[config.mk]
export PLATFORM = asap7
export DESIGN_NAME = ex_mem_skid
export DESIGN_NICKNAME = d
export VERILOG_FILES = /design/src/rtl/ex_mem_skid.sv
export SDC_FILE = /design/constraint.sdc
export NUM_CORES = 1
export LEC_CHECK = 0
export ABC_AREA = 1
export BUFFER_PORTS_ARGS = -buffer_cell BUFx2_ASAP7_75t_R
export CAP_MARGIN = 10
export CORE_MARGIN = 2
export CORE_UTILIZATION = 61
export CORNER = TC
export CTS_CLUSTER_SIZE = 25
export DETAILED_ROUTE_END_ITERATION = 12
export PLACE_DENSITY = 0.9
export REMOVE_ABC_BUFFERS = 1
export SLEW_MARGIN = 40
export SYNTH_ARGS = -nofsm -noshare
export SYNTH_HDL_FRONTEND = slang
export SYNTH_SLANG_ARGS = --single-unit
export TNS_END_PERCENT = 20
[constraint.sdc]
# times in ps, capacitances in fF
create_clock -name clk -period 464 [get_ports clk]
set_clock_uncertainty 15 [all_clocks]
set_input_delay 23.2 -clock clk [delete_from_list [all_inputs] [get_ports clk]]
set_output_delay 23.2 -clock clk [all_outputs]
set_load 1 [all_outputs]
[src/rtl/ex_mem_skid.sv]
// EX/MEM pipeline register as a two-entry skid buffer with valid/ready handshake.
// Optional forwarding tap is enabled by defining EX_MEM_FWD_EN.
module ex_mem_skid #(
    parameter int unsigned XLEN  = 32,
    parameter int unsigned RA_W  = 5,
    parameter int unsigned CNT_W = 16
) (
    input  logic             clk,
    input  logic             rst_n,
    input  logic             flush,

    input  logic             in_valid,
    output logic             in_ready,
    input  logic [XLEN-1:0]  in_alu,
    input  logic [XLEN-1:0]  in_rD2,
    input  logic             in_dram_we,
    input  logic [1:0]       in_wd_sel,
    input  logic [XLEN-1:0]  in_pc4,
    input  logic [RA_W-1:0]  in_rd,
    input  logic             in_rf_we,

    output logic             out_valid,
    input  logic             out_ready,
    output logic [XLEN-1:0]  alu,
    output logic [XLEN-1:0]  rD2,
    output logic [XLEN-1:0]  pc4,
    output logic [1:0]       wd_sel,
    output logic [RA_W-1:0]  rd,
    output logic             dram_we,
    output logic             rf_we,

    output logic [CNT_W-1:0] stall_cnt,

    output logic             fwd_valid,
    output logic [RA_W-1:0]  fwd_rd,
    output logic [XLEN-1:0]  fwd_data
);

    // State is simply {skid_valid, head_valid}
    localparam logic [1:0] ST_EMPTY = 2'b00;
    localparam logic [1:0] ST_ONE   = 2'b01;
    localparam logic [1:0] ST_FULL  = 2'b11;

    typedef struct packed {
        logic [XLEN-1:0] alu;
        logic [XLEN-1:0] rD2;
        logic [XLEN-1:0] pc4;
        logic [1:0]      wd_sel;
        logic [RA_W-1:0] rd;
        logic            dram_we;
        logic            rf_we;
    } entry_t;

    entry_t     in_ent;
    entry_t     head_q, head_d;
    entry_t     skid_q, skid_d;
    logic       head_v_q, head_v_d;
    logic       skid_v_q, skid_v_d;
    logic [1:0] state;
    logic       in_fire;
    logic       out_fire;

    assign in_ent = '{
        alu:     in_alu,
        rD2:     in_rD2,
        pc4:     in_pc4,
        wd_sel:  in_wd_sel,
        rd:      in_rd,
        dram_we: in_dram_we,
        rf_we:   in_rf_we
    };

    assign state    = {skid_v_q, head_v_q};
    assign in_ready = !skid_v_q;
    assign in_fire  = in_valid && in_ready;
    assign out_fire = head_v_q && out_ready;

    always_comb begin
        head_d   = head_q;
        skid_d   = skid_q;
        head_v_d = head_v_q;
        skid_v_d = skid_v_q;
        if (flush) begin
            // Data registers keep their contents; only the valid bits are killed.
            head_v_d = 1'b0;
            skid_v_d = 1'b0;
        end else begin
            case (state)
                ST_EMPTY: begin
                    if (in_fire) begin
                        head_d   = in_ent;
                        head_v_d = 1'b1;
                    end
                end
                ST_ONE: begin
                    if (in_fire && out_fire) begin
                        head_d = in_ent;
                    end else if (in_fire) begin
                        skid_d   = in_ent;
                        skid_v_d = 1'b1;
                    end else if (out_fire) begin
                        head_v_d = 1'b0;
                    end
                end
                ST_FULL: begin
                    if (out_fire) begin
                        head_d   = skid_q;
                        skid_v_d = 1'b0;
                    end
                end
                default: begin
                    head_v_d = 1'b0;
                    skid_v_d = 1'b0;
                end
            endcase
        end
    end

    always_ff @(posedge clk or negedge rst_n) begin
        if (!rst_n) begin
            head_q   <= '0;
            skid_q   <= '0;
            head_v_q <= 1'b0;
            skid_v_q <= 1'b0;
        end else begin
            head_q   <= head_d;
            skid_q   <= skid_d;
            head_v_q <= head_v_d;
            skid_v_q <= skid_v_d;
        end
    end

    always_ff @(posedge clk or negedge rst_n) begin
        if (!rst_n) begin
            stall_cnt <= '0;
        end else if (head_v_q && !out_ready && (stall_cnt != '1)) begin
            stall_cnt <= stall_cnt + CNT_W'(1);
        end
    end

    assign out_valid = head_v_q;
    assign alu       = head_q.alu;
    assign rD2       = head_q.rD2;
    assign pc4       = head_q.pc4;
    assign wd_sel    = head_q.wd_sel;
    assign rd        = head_q.rd;
    assign dram_we   = head_q.dram_we && head_v_q;
    assign rf_we     = head_q.rf_we && head_v_q;

`ifdef EX_MEM_FWD_EN
    // wd_sel 2'b00 is the ALU-result writeback; loads and pc+4 are not forwardable
    localparam logic [1:0] WD_ALU = 2'b00;

    assign fwd_valid = head_v_q && head_q.rf_we && (head_q.rd != '0) && (head_q.wd_sel == WD_ALU);
    assign fwd_rd    = head_q.rd;
    assign fwd_data  = head_q.alu;
`else
    assign fwd_valid = 1'b0;
    assign fwd_rd    = '0;
    assign fwd_data  = '0;
`endif

endmodule

==> results by stage, run 1 <==
Critical path:
- The number of buffers and inverters on the critical path is 3.
- The data required time of the critical path is between 500 and 600 ps.
- Traced cell by cell, the critical path runs through NOR2x2, AND4x1, BUFx10, BUFx24, NOR2x1, AO21x1, BUFx2.
- For the worst setup path, the data arrival time is between 400 and 500 ps.
- The delay of the slowest cell on the worst path is about 85 ps.
- STA classifies the critical path startpoint as a register.
- The worst setup path is of the register to register kind.
- STA classifies the critical path endpoint as a register.
- The kind of cell adding the most delay to the critical path is simple AND/OR/NAND/NOR gates.
- The largest individual stage delay along the critical path comes from the cell DFFASRHQNx1_ASAP7_75t_R.
- In this run the worst path has a maximum fanout of 70.

Floorplan:
- The starting density of the core is between 60 and 70%.
- During I/O placement, the number of pins put on the boundary was roughly 270.
- The die is about 21 um tall.
- The core outline area is between 200 and 300 sq um.
- The die covers ~440 sq um.
- The die width is between 20 and 25 um.
- The number of rows in the core area is just over 60.

GRT:
- Entering global routing, the biggest net connects around 130 pins.
- The via count of the first global-routing pass came to between 10000 and 15000.
- The leftover overflow at the end of global routing is 0.
- Global routing consumed, over all layers together, between 10% and 20% of the routing resources.
- The first global-routing pass estimated ~6.7 mm of wire.

STA:
- The final worst hold slack is roughly 1.7 ps.
- The post-route minimum period is 408 ps.
- Headroom to the max-slew limit came out at 21.3%.
- The fraction of the cycle the final worst path needs is 88.0%.
- The maximum frequency from static timing analysis is 2450 MHz.
- The final hold violation count was 0.
- Setup repair after global routing left no endpoint under its margin.
- The total of endpoints with negative setup slack in the final report is 0.
- The number of max-slew violations in the final report came to 0.
- The slew at the pin with the worst max-slew slack is 252 ps.

Route:
- For this block, the initial DRC count from the detailed router was between 400 and 500.
- The final route contains between 15000 and 20000 vias.
- For this block, the routed nets add up to 5.44 mm of wire.
- The wire length per cell is approximately 2.4 um.
- In the routed design, unresolved DRC markers number 0.
- The count of nets left with antenna violations once routing finished came out at 0.
- The first detailed-routing pass took 4 iterations.
- Dividing the detail-routed via count by the number of cells gives ~6.7.

Clock tree:
- The clock-pin slew reported for the worst setup and hold paths after clock tree synthesis is around 17 ps.
- The TritonCTS buffer count is 28.
- The tree is rooted in a BUFx4_ASAP7_75t_R.
- The maximum clock insertion buffer count is 3.
- The later pin in the worst-skew pair is clocked with a latency of between 100 and 150 ps.
- CTS built an H-tree with a depth of 1.
- The CTS tree is done.
- The clock sink total is approximately 230.

Power:
- The maximum ir drop on the vdd rail is around 0.0038 V.
- The leakage power is 0.175 uW.
- Power comes to 2000 uW.
- Dividing total power by cell area gives a power density of around 8000 nW/um^2.

Synth:
- By count the netlist is led by NOR2x1_ASAP7_75t_R, DFFASRHQNx1_ASAP7_75t_R, AO21x1_ASAP7_75t_R, BUFx2_ASAP7_75t_R, INVx1_ASAP7_75t_R.
- For this run, the number of Yosys warnings is 1.
- The top cell type by area accounts for 48.8% of the synthesized area.
- Synthesis inferred approximately 230 register bits.
- The post-synthesis instance area is about 180 sq um.
- After technology mapping, the gate count stands at about 1300.
- By area the synthesized netlist is led by DFFASRHQNx1_ASAP7_75t_R, NOR2x1_ASAP7_75t_R, AO21x1_ASAP7_75t_R, BUFx2_ASAP7_75t_R, NAND2x1_ASAP7_75t_R.
- For this run, the register share of the synthesized area comes to between 40 and 50%.
- The share of synthesized flip-flops with an asynchronous set or reset is between 90% and 100%.
- The cell accounting for the most synthesized area is DFFASRHQNx1_ASAP7_75t_R.
- The most used flip-flop cell after synthesis is DFFASRHQNx1_ASAP7_75t_R.
- The average cell area after synthesis is approximately 0.14 sq um.
- Synthesis instantiated 24 different standard cells from the library.
- The library cell with the highest instance count after synthesis is NOR2x1_ASAP7_75t_R.

Job:
- Across the run, the number of max-cap violations was 0.

Cells and area:
- Relative to the synthesized area, the layout overhead comes to 37.9%.
- In the final design database the tool counted between 2000 and 2500 nets.
- The area of all sequential standard cells is a little under 90 sq um.
- The number of antenna diodes in the final layout is 0.
- In the final layout, the multi-input gates occupy about 67 sq um.
- The design area is roughly 240 sq um.
- Fill cells in the final layout number 856.
- The share of cells above drive strength 1 is between 40% and 50%.

Place:
- The cell area after placement is 193 sq um.
- Once detailed placement completed, the half-perimeter wirelength came to 2.48 mm.
- At the end of routability-driven placement, the weighted congestion stood at between 0.5 and 0.6.
- The quantity of I/O buffers inserted on ports is roughly 230.

Hold path:
- The path class of the tightest hold or removal check is input pin to asynchronous set/reset pin.

Run status:
- The run finished with clean final reports.
[through the flow]
step	setup slack [ps]	utilization (%)	TNS, ps	std cells
2_1_floorplan	-1303	-	-190273	1348
3_3_place_gp	144	68.1	0	1713
3_5_place_dp	138	68.1	0	1713
4_1_cts	118	80.2	0	2118
5_1_grt	63.2	86.1	0	2314
6_report	55.9	86.1	0	2314
[area by class of cell]
cell class                      count  area share [%]
Clock buffer                       50            3.45
Clock inverter                      1          0.0358
Inverter                          129            2.31
Multi-Input combinational cell    725            27.5
Sequential cell                   228            35.4
Tap cell                          124            1.48
Tie cell                          266            4.76
Timing Repair Buffer              791            25.1
[power by group]
| group | leakage [uW] | internal [uW] | switching [uW] |
|---|---|---|---|
| Combinational | 0.124 | 345 | 278 |
| Sequential | 0.0397 | 674 | 131 |
| Clock | 0.0116 | 349 | 224 |
| Total | 0.175 | 1370 | 632 |
[cells in the final DEF, fill, tap and decap left out, types with 37 or more instances in the layout]
cell and n:
AO21x1_ASAP7_75t_R 213, BUFx2_ASAP7_75t_R 778, BUFx8_ASAP7_75t_R 37, DFFASRHQNx1_ASAP7_75t_R 228, INVx1_ASAP7_75t_R 129, NAND2x1_ASAP7_75t_R 127, NOR2x1_ASAP7_75t_R 233, OA21x2_ASAP7_75t_R 106
TIEHIx1_ASAP7_75t_R 228, TIELOx1_ASAP7_75t_R 38
[logic make-up (layout without fill, tap and decap cells)]
| family | after synthesis | in the layout | share of synthesized area (%) |
|---|---|---|---|
| xor gates and xnor gates | 10 | 10 | 0.905 |
| DFF | 228 | 228 | 48.8 |
| AOI/OAI and AO/OA | 336 | 336 | 17.7 |
| and+or+nand+nor | 379 | 379 | 19.3 |
| other | 2 | 266 | 0.0494 |
| buffers and inverters | 340 | 971 | 13.2 |
[what timing repair did]
action | in CTS | in global routing
hold buffers | 354 | 189
endpoints found under the setup margin | 0 | 0
hold endpoints to repair | 310 | 194
setup buffers | 0 | 0
[state kept, by name (all words and copies together), names as in the netlist, 2 cells and up]
name / cells
head_q: 2
stall_cnt: 16
alu: 32
rD2: 32
pc4: 32
skid_q: 105
rd: 5
wd_sel: 2
[final timing paths]
path	from	endpoint	slack, ps	depth (start not counted)
setup / recovery	out_valid$_DFFE_PN0P_	skid_q[21]$_DFFE_PN0P_	56	7
min in group clk	in_alu[18]	skid_q[91]$_DFFE_PN0P_	5	6
hold / removal	rst_n	pc4[22]$_DFFE_PN0P_	2	6
hold reg to reg	stall_cnt[15]$_DFFE_PN0P_	stall_cnt[15]$_DFFE_PN0P_	52	1
max in group asynchronous	rst_n	stall_cnt[1]$_DFFE_PN0P_	332	6
setup reg to reg	out_valid$_DFFE_PN0P_	skid_q[21]$_DFFE_PN0P_	56	7
[tightest hold or removal path: stages]
cell and delay [ps]:
BUFx2_ASAP7_75t_R 13, BUFx2_ASAP7_75t_R 16, BUFx2_ASAP7_75t_R 17, BUFx6f_ASAP7_75t_R 14, BUFx2_ASAP7_75t_R 25, BUFx6f_ASAP7_75t_R 40
[per-layer routing]
layer / track usage, % / vias up / wire [um]
M7: 0 / - / 0
M6: 0 / 0 / 0
M5: 3.06 / 4 / 281
M4: 4.04 / 279 / 797
M3: 24.7 / 1742 / 2940
M2: 23.9 / 8091 / 1420
M1: - / 5396 / -
Note: power is estimated with default switching activity, not from simulation.
==> run 2, diff against run 1 <==
- CTS_BUF_LIST: unset -> BUFx8_ASAP7_75t_R BUFx16f_ASAP7_75t_R
==> results by stage, run 2 (synthesized netlist as in run 1, its figures left out) <==
Cells and area:
- The register ranked first by flip-flop count is skid_q.
- The share of cells above drive strength 1 is 40.6%.
- The top cell types in the final layout, fill and taps aside, are BUFx2_ASAP7_75t_R, NOR2x1_ASAP7_75t_R, DFFASRHQNx1_ASAP7_75t_R, TIEHIx1_ASAP7_75t_R, AO21x1_ASAP7_75t_R.
- The number of flip-flops in the largest register is 105.
- Registers take between 80 and 90 sq um.
- In the final layout, the multi-input gates occupy between 60 and 70 sq um.
- The area growth from synthesis to layout is 32.0%.
- The library cell used most frequently in the layout, excluding fill and tap cells, is BUFx2_ASAP7_75t_R.
- The count of filler cells inserted in the layout is around 950.
- The design area is around 230 sq um.
- The final-stage net count is between 2000 and 2500.
- The repair_antennas step left the layout with diodes totalling 0.

GRT:
- The M2 usage is ~24%.
- The M3 usage in global routing is 25.1%.
- Entering global routing, the biggest net connects about 130 pins.
- After global routing the overflow that remains totals 0.
- The global routing stage identified its most utilized layer as M3.
- The global-route wire length before repair is approximately 6.7 mm.
- The total global routing track utilization is a little under an eighth.
- Global routing consumed, on the M4 layer, slightly below 4% of the routing resources.
- The via count of the first global-routing pass is 12800.

STA:
- The final hold violation count was 0.
- For the pin with the worst max-slew slack, the measured transition is roughly 230 ps.
- The worst max-slew margin expressed relative to the limit is between 20% and 30%.
- The total negative setup slack is 0 ps.
- Counting I/O delays and the setup requirement, the final critical path takes approximately 400 ps.
- The total of endpoints with negative setup slack in the final report is 0.
- The number of max-slew violations in the final report is 0.
- Setup repair after global routing left no endpoint under its margin.
- The maximum frequency from static timing analysis is 2490 MHz.
- After layout, the worst path uses between 80% and 90% of the clock period.

Floorplan:
- After floorplanning, the core was sized to cover around 280 sq um.
- The die is about 21 um tall.
- The floorplan has between 60 and 70 rows.
- In this run the horizontal extent of the chip is 21.0 um.
- During I/O placement, the number of pins put on the boundary was between 200 and 300.
- The die covers roughly 440 sq um.
- The starting density of the core is ~62%.

Power:
- Net switching is 31.7% of the power.
- The clock network accounts for 27.3% of the total power.
- The sequential fraction of design power is about two fifths.
- The net switching component of the power is between 600 and 700 uW.
- IR analysis of the VDD net gives a maximum drop of roughly 0.0040 V.
- The leakage power is ~0.16 uW.
- Dividing total power by cell area gives a power density of between 8000 and 9000 nW/um^2.
- Internal power comes to roughly 1300 uW.
- Combinational cells account for a little under a third of the total power.

Clock tree:
- The maximum clock insertion buffer count is 3.
- The clock net in this run drives a total of roughly 230 sinks.
- The clock-pin slew reported for the worst setup and hold paths after clock tree synthesis is ~17 ps.
- The root cell of the clock tree is BUFx8_ASAP7_75t_R.
- The TritonCTS buffer count is 28.
- CTS built an H-tree with a depth of 1.
- The clock reaches the later pin of the worst-skew pair after roughly 84 ps.
- The CTS tree is done.
- The count of buffers added by post-CTS timing repair for setup is 0.

Place:
- The count of buffers added on input and output ports is about 230.
- The half-perimeter wire length after detailed placement is around 2.5 mm.
- The cell area after placement is just under 200 sq um.
- The final RePlAce weighted congestion is about 0.55.

Run status:
- The flow ran to the end, and the final reports show no timing, DRC or antenna violations.

Route:
- The total wire length is 4.72 mm.
- The routed length on M2 is between 1 and 1.5 mm.
- The M4 routed wirelength is about 660 um.
- Dividing the detail-routed wire length by the instance count gives between 2 and 2.5 um.
- The via count normalized by instance count is 6.53.
- The DRC violations left is 0.
- For this run, the detailed router's first-pass iteration total came to 4.
- The number of nets still failing antenna checks after routing is 0.
- For this block, the via count after detailed routing is approximately 14000.
- The routed wire length on M3 is about 2.5 mm.
- The detailed router's first-iteration violation count is slightly above 400.

Critical path:
- The signal arrival time at the worst endpoint is about 450 ps.
- The sort of element at the start of the critical path is a register.
- The largest driver fanout on the critical path is between 60 and 70.
- The worst setup path is captured at a register.
- The kind of critical path is register to register.
- The data required time of the critical path is between 500 and 600 ps.

Hold path:
- The worst min-delay path class is input pin to register.

Job:
- Across the run, the number of max-cap violations was 0.
==> run 2: cell count changes in the layout (fill, tap and decap cells not counted), moves of 4 or more <==
| cell | previous run | this run |
|---|---|---|
| INVx2_ASAP7_75t_R | 0 | 5 |
| BUFx10_ASAP7_75t_R | 10 | 5 |
| INVx1_ASAP7_75t_R | 129 | 134 |
| BUFx2_ASAP7_75t_R | 778 | 657 |
| BUFx24_ASAP7_75t_R | 8 | 4 |
==> run 2: cell type report <==
class / count / area share [%]
Tap cell: 124 / 1.55
Clock inverter: 11 / 0.256
Inverter: 129 / 2.41
Clock buffer: 40 / 3.05
Timing Repair Buffer: 672 / 22.0
Tie cell: 266 / 4.97
Sequential cell: 228 / 37.0
Multi-Input combinational cell: 725 / 28.8
==> run 2: per-stage QoR <==
stage / worst slack [ps] / hold slack, ps / power, uW / cells / util, %
after global routing: 58.2 / -0.677 / 1970 / 2195 / 82.4
after floorplan: -1303 / -13.0 / 1130 / 1348 / -
after detailed placement: 138 / 25.6 / 1250 / 1713 / 68.1
final: 62.6 / 1.58 / 1920 / 2195 / 82.4
after global placement: 144 / 25.6 / 1240 / 1713 / 68.1
after CTS: 120 / -24.1 / 1870 / 2118 / 79.9
==> run 2: worst max-delay path: stages (launching register included) <==
cell	delay, ps
DFFASRHQNx1_ASAP7_75t_R	83
NOR2x1_ASAP7_75t_R	35
BUFx10_ASAP7_75t_R	42
BUFx24_ASAP7_75t_R	55
NAND2x1_ASAP7_75t_R	34
OA21x2_ASAP7_75t_R	28
AO21x1_ASAP7_75t_R	20
==> run 2: power by group through the flow <==
stage                     clock [uW]  sequential, uW  combinational, uW
after floorplan                    0             789                345
after global placement             0             799                439
after detailed placement           0             802                447
after CTS                        516             794                560
after global routing             541             807                620
final                            523             801                593
==> run 2: worst paths after layout <==
| path | cells after the start | endpoint | from | slack, ps |
|---|---|---|---|---|
| setup / recovery | 6 | alu[25]$_DFFE_PN0P_ | out_valid$_DFFE_PN0P_ | 63 |
| hold / removal | 5 | skid_q[70]$_DFFE_PN0P_ | in_rD2[29] | 2 |
| setup reg to reg | 6 | alu[25]$_DFFE_PN0P_ | out_valid$_DFFE_PN0P_ | 63 |
| hold reg to reg | 1 | stall_cnt[15]$_DFFE_PN0P_ | stall_cnt[15]$_DFFE_PN0P_ | 53 |
| max in group asynchronous | 6 | skid_q[100]$_DFFE_PN0P_ | rst_n | 344 |
| min in group asynchronous | 6 | skid_q[56]$_DFFE_PN0P_ | rst_n | 7 |
==> run 2: timing repair <==
item	4_1_cts	5_1_grt
endpoints found under the hold margin	304	101
setup endpoints to repair	0	0
hold buffers	354	73
==> run 2: per-layer routing <==
metal	share of wire [%]	up-vias
M7	0	-
M6	0	0
M5	4.6	0
M4	14	220
M3	53	1334
M2	28	7627
M1	-	5158
==> run 3, diff against run 2 <==
- GPL_TIMING_DRIVEN: unset -> 0
==> results by stage, run 3 (synthesized netlist as in run 1, its figures left out) <==
Run status:
- The flow ran to the end, and the final reports show no timing, DRC or antenna violations.

Cells and area:
- The register with the most flip-flops in the layout has 105 of them.
- The final-stage net count is 2205.
- The register ranked first by flip-flop count is skid_q.
- The number of antenna diodes in the final layout is 0.
- The layout has between 800 and 900 filler cells.
- At the end of the flow the core is filled with cells to between 80% and 90%.
- In the layout the commonest cells are BUFx2_ASAP7_75t_R, NOR2x1_ASAP7_75t_R, DFFASRHQNx1_ASAP7_75t_R, TIEHIx1_ASAP7_75t_R, AO21x1_ASAP7_75t_R.
- The most frequent standard cell in the layout excluding fill and tap cells is BUFx2_ASAP7_75t_R.
- The share of cells above drive strength 1 is between 40% and 50%.
- The sequential cells in the finished layout cover a total of 86.4 sq um.
- Compared with the post-synthesis result, the final layout area differs by 35.5%.
- The count of cells in the finished layout, fillers not included, comes to 2236.
- Summing all non-filler instances in the final layout gives an area of approximately 240 sq um.
- The footprint of the multi-input gates is 67.3 sq um.

Place:
- The worst slack at placement is 17.2 ps.
- The final RePlAce weighted congestion is 0.556.
- Counting tap cells, the placed design contains a total of ~1800 instances.
- Detailed placement finished with a half-perimeter wire length of 2.83 mm.
- The cell area after placement is between 200 and 250 sq um.
- The quantity of I/O buffers inserted on ports is 232.

Clock tree:
- For this design, the sink count on the clock tree is 228.
- The maximum clock insertion buffer count is 3.
- The clock-pin slew reported for the worst setup and hold paths after clock tree synthesis is approximately 15 ps.
- CTS built an H-tree with a depth of 1.
- The root cell of the clock tree is BUFx8_ASAP7_75t_R.
- At the later pin of the worst-skew pair, clock insertion delay measures 83 ps.
- Counting the buffers created by CTS gives 27.
- TritonCTS built the clock tree.

Floorplan:
- In this run the horizontal extent of the chip is around 21 um.
- Measured along the y axis, the die boundary spans between 20 and 25 um.
- The floorplan step defined a die boundary enclosing 443 sq um.
- The core region is 284 sq um.
- The number of rows in the core area is 62.
- The starting density of the core is a little over three fifths.
- In this run the count of I/O pins placed on the die edge is about 270.

STA:
- The worst max-slew margin expressed relative to the limit is 51.0%.
- Subtracting the final worst setup slack from the clock period gives 458 ps.
- The maximum frequency from static timing analysis is between 2000 and 2500 MHz.
- Hold is met by between 1 and 1.5 ps.
- The number of max-slew violations in the final report is 0.
- Setup violations remaining at the end of the flow were counted as 0.
- The fraction of the cycle the final worst path needs is between 90% and 100%.
- The final hold violation count was 0.
- Setup repair after global routing left no endpoint under its margin.
- For the pin with the worst max-slew slack, the measured transition is 157 ps.
- The worst path setup slack after routing is about 6.1 ps.

Power:
- The net switching component of the power is about 610 uW.
- The leakage power is approximately 0.18 uW.
- Net switching is 32.4% of the power.
- In this run the power density over the cells is about 7900 nW/um^2.
- Combinational logic burns 32.2% of the power.
- The total internal power is ~1300 uW.
- The clock share of power is about 25%.
- The sequential fraction of design power is around 42%.
- The maximum ir drop on the vdd rail is just under 0.004 V.

Critical path:
- The signal arrival time at the worst endpoint is roughly 520 ps.
- By instance count, the cell type seen most on the critical path is BUFx6f_ASAP7_75t_R.
- The critical path contains buffers and inverters numbering 9 combined.
- The delay of the slowest cell on the worst path is slightly above 70 ps.
- The worst register-to-register path has a setup slack of about 6.1 ps.
- Of all nets on the critical path, the largest fanout is 9.
- At the worst endpoint, the required time is between 500 and 600 ps.
- The cell type of the slowest stage on the worst timing path is DFFASRHQNx1_ASAP7_75t_R.
- STA classifies the critical path startpoint as a register.
- The critical path goes through NOR2x2, AND4x1, BUFx4f, BUFx6f, BUFx6f, BUFx6f, BUFx6f, BUFx4f, BUFx6f, BUFx4f, NOR2x1, AO21x1, BUFx2.
- The type of destination of the critical path is a register.
- The critical path in this run is classified as register to register.
- Among cell families on the critical path, the largest total delay comes from buffers and inverters.

Hold path:
- The path class of the tightest hold or removal check is input pin to register.

Job:
- Across the run, the number of max-cap violations was 0.

GRT:
- The maximum number of pins on one net before global-route repair is 64.
- The total global routing track utilization is between 10% and 20%.
- The via count of the first global-routing pass is 14000.
- The global-route wire length before repair is roughly 7.6 mm.
- The total overflow left after global routing is 0.

Route:
- The first routing iteration left just under 400 violations.
- Dividing the detail-routed wire length by the instance count gives ~2.3 um.
- The via count normalized by instance count is around 6.7.
- The number of nets still failing antenna checks after routing is 0.
- The via total after detailed routing is 15000.
- Summed over all layers, the routed wires come to slightly above 5 mm.
- The DRC violations left is 0.
- The number of detailed-route iterations in the first pass is 4.
-- run 3: routing by layer --
| metal | global-route usage [%] | wire length (um) | vias to the layer above |
|---|---|---|---|
| M2 | 25.5 | 1370 | 7901 |
| M4 | 5.06 | 755 | 246 |
| M3 | 30.3 | 2740 | 1607 |
| M7 | 0 | 0 | - |
| M1 | - | - | 5244 |
| M6 | 0 | 0 | 0 |
| M5 | 3.73 | 275 | 2 |
-- run 3: what timing repair did --
item                       CTS  global route
hold buffers               367            35
setup buffers                0             1
resized for setup            0             1
setup endpoints to repair    0            13
hold endpoints to repair   444            37
-- run 3: power groups by stage --
| stage | clock [uW] | sequential (uW) | combinational [uW] |
|---|---|---|---|
| final | 482 | 803 | 611 |
| after global routing | 497 | 808 | 637 |
| after CTS | 473 | 793 | 578 |
| after detailed placement | 0 | 802 | 463 |
| after global placement | 0 | 801 | 470 |
| after floorplan | 0 | 789 | 345 |
-- run 3: area by class of cell --
cell class,instances,share of cell area (%)
Clock buffer,36,2.62
Tap cell,124,1.51
Multi-Input combinational cell,725,28.0
Tie cell,266,4.84
Clock inverter,10,0.212
Timing Repair Buffer,718,24.5
Sequential cell,228,36.0
Inverter,129,2.35
-- run 3: worst paths after layout --
path	startpoint	depth (start not counted)	end
max	out_valid$_DFFE_PN0P_	13	skid_q[72]$_DFFE_PN0P_
max in group asynchronous	rst_n	6	rD2[29]$_DFFE_PN0P_
max reg2reg	out_valid$_DFFE_PN0P_	13	skid_q[72]$_DFFE_PN0P_
min in group asynchronous	rst_n	5	skid_q[56]$_DFFE_PN0P_
min reg2reg	stall_cnt[15]$_DFFE_PN0P_	1	stall_cnt[15]$_DFFE_PN0P_
min	in_alu[28]	5	skid_q[101]$_DFFE_PN0P_
-- run 3: worst register-to-register path, stage delays in order (launching register included) --
cell and delay [ps]:
DFFASRHQNx1_ASAP7_75t_R 73, NOR2x2_ASAP7_75t_R 33, AND4x1_ASAP7_75t_R 55, BUFx4f_ASAP7_75t_R 34, BUFx6f_ASAP7_75t_R 27, BUFx6f_ASAP7_75t_R 23, BUFx6f_ASAP7_75t_R 25, BUFx6f_ASAP7_75t_R 27
BUFx4f_ASAP7_75t_R 29, BUFx6f_ASAP7_75t_R 25, BUFx4f_ASAP7_75t_R 27, NOR2x1_ASAP7_75t_R 15, AO21x1_ASAP7_75t_R 25, BUFx2_ASAP7_75t_R 21
-- run 3: through the flow --
stage,setup TNS (ps),power [uW]
6_report,0,1890
3_3_place_gp,-242972,1270
5_1_grt,0,1940
3_5_place_dp,0,1270
4_1_cts,0,1840
2_1_floorplan,-190273,1130
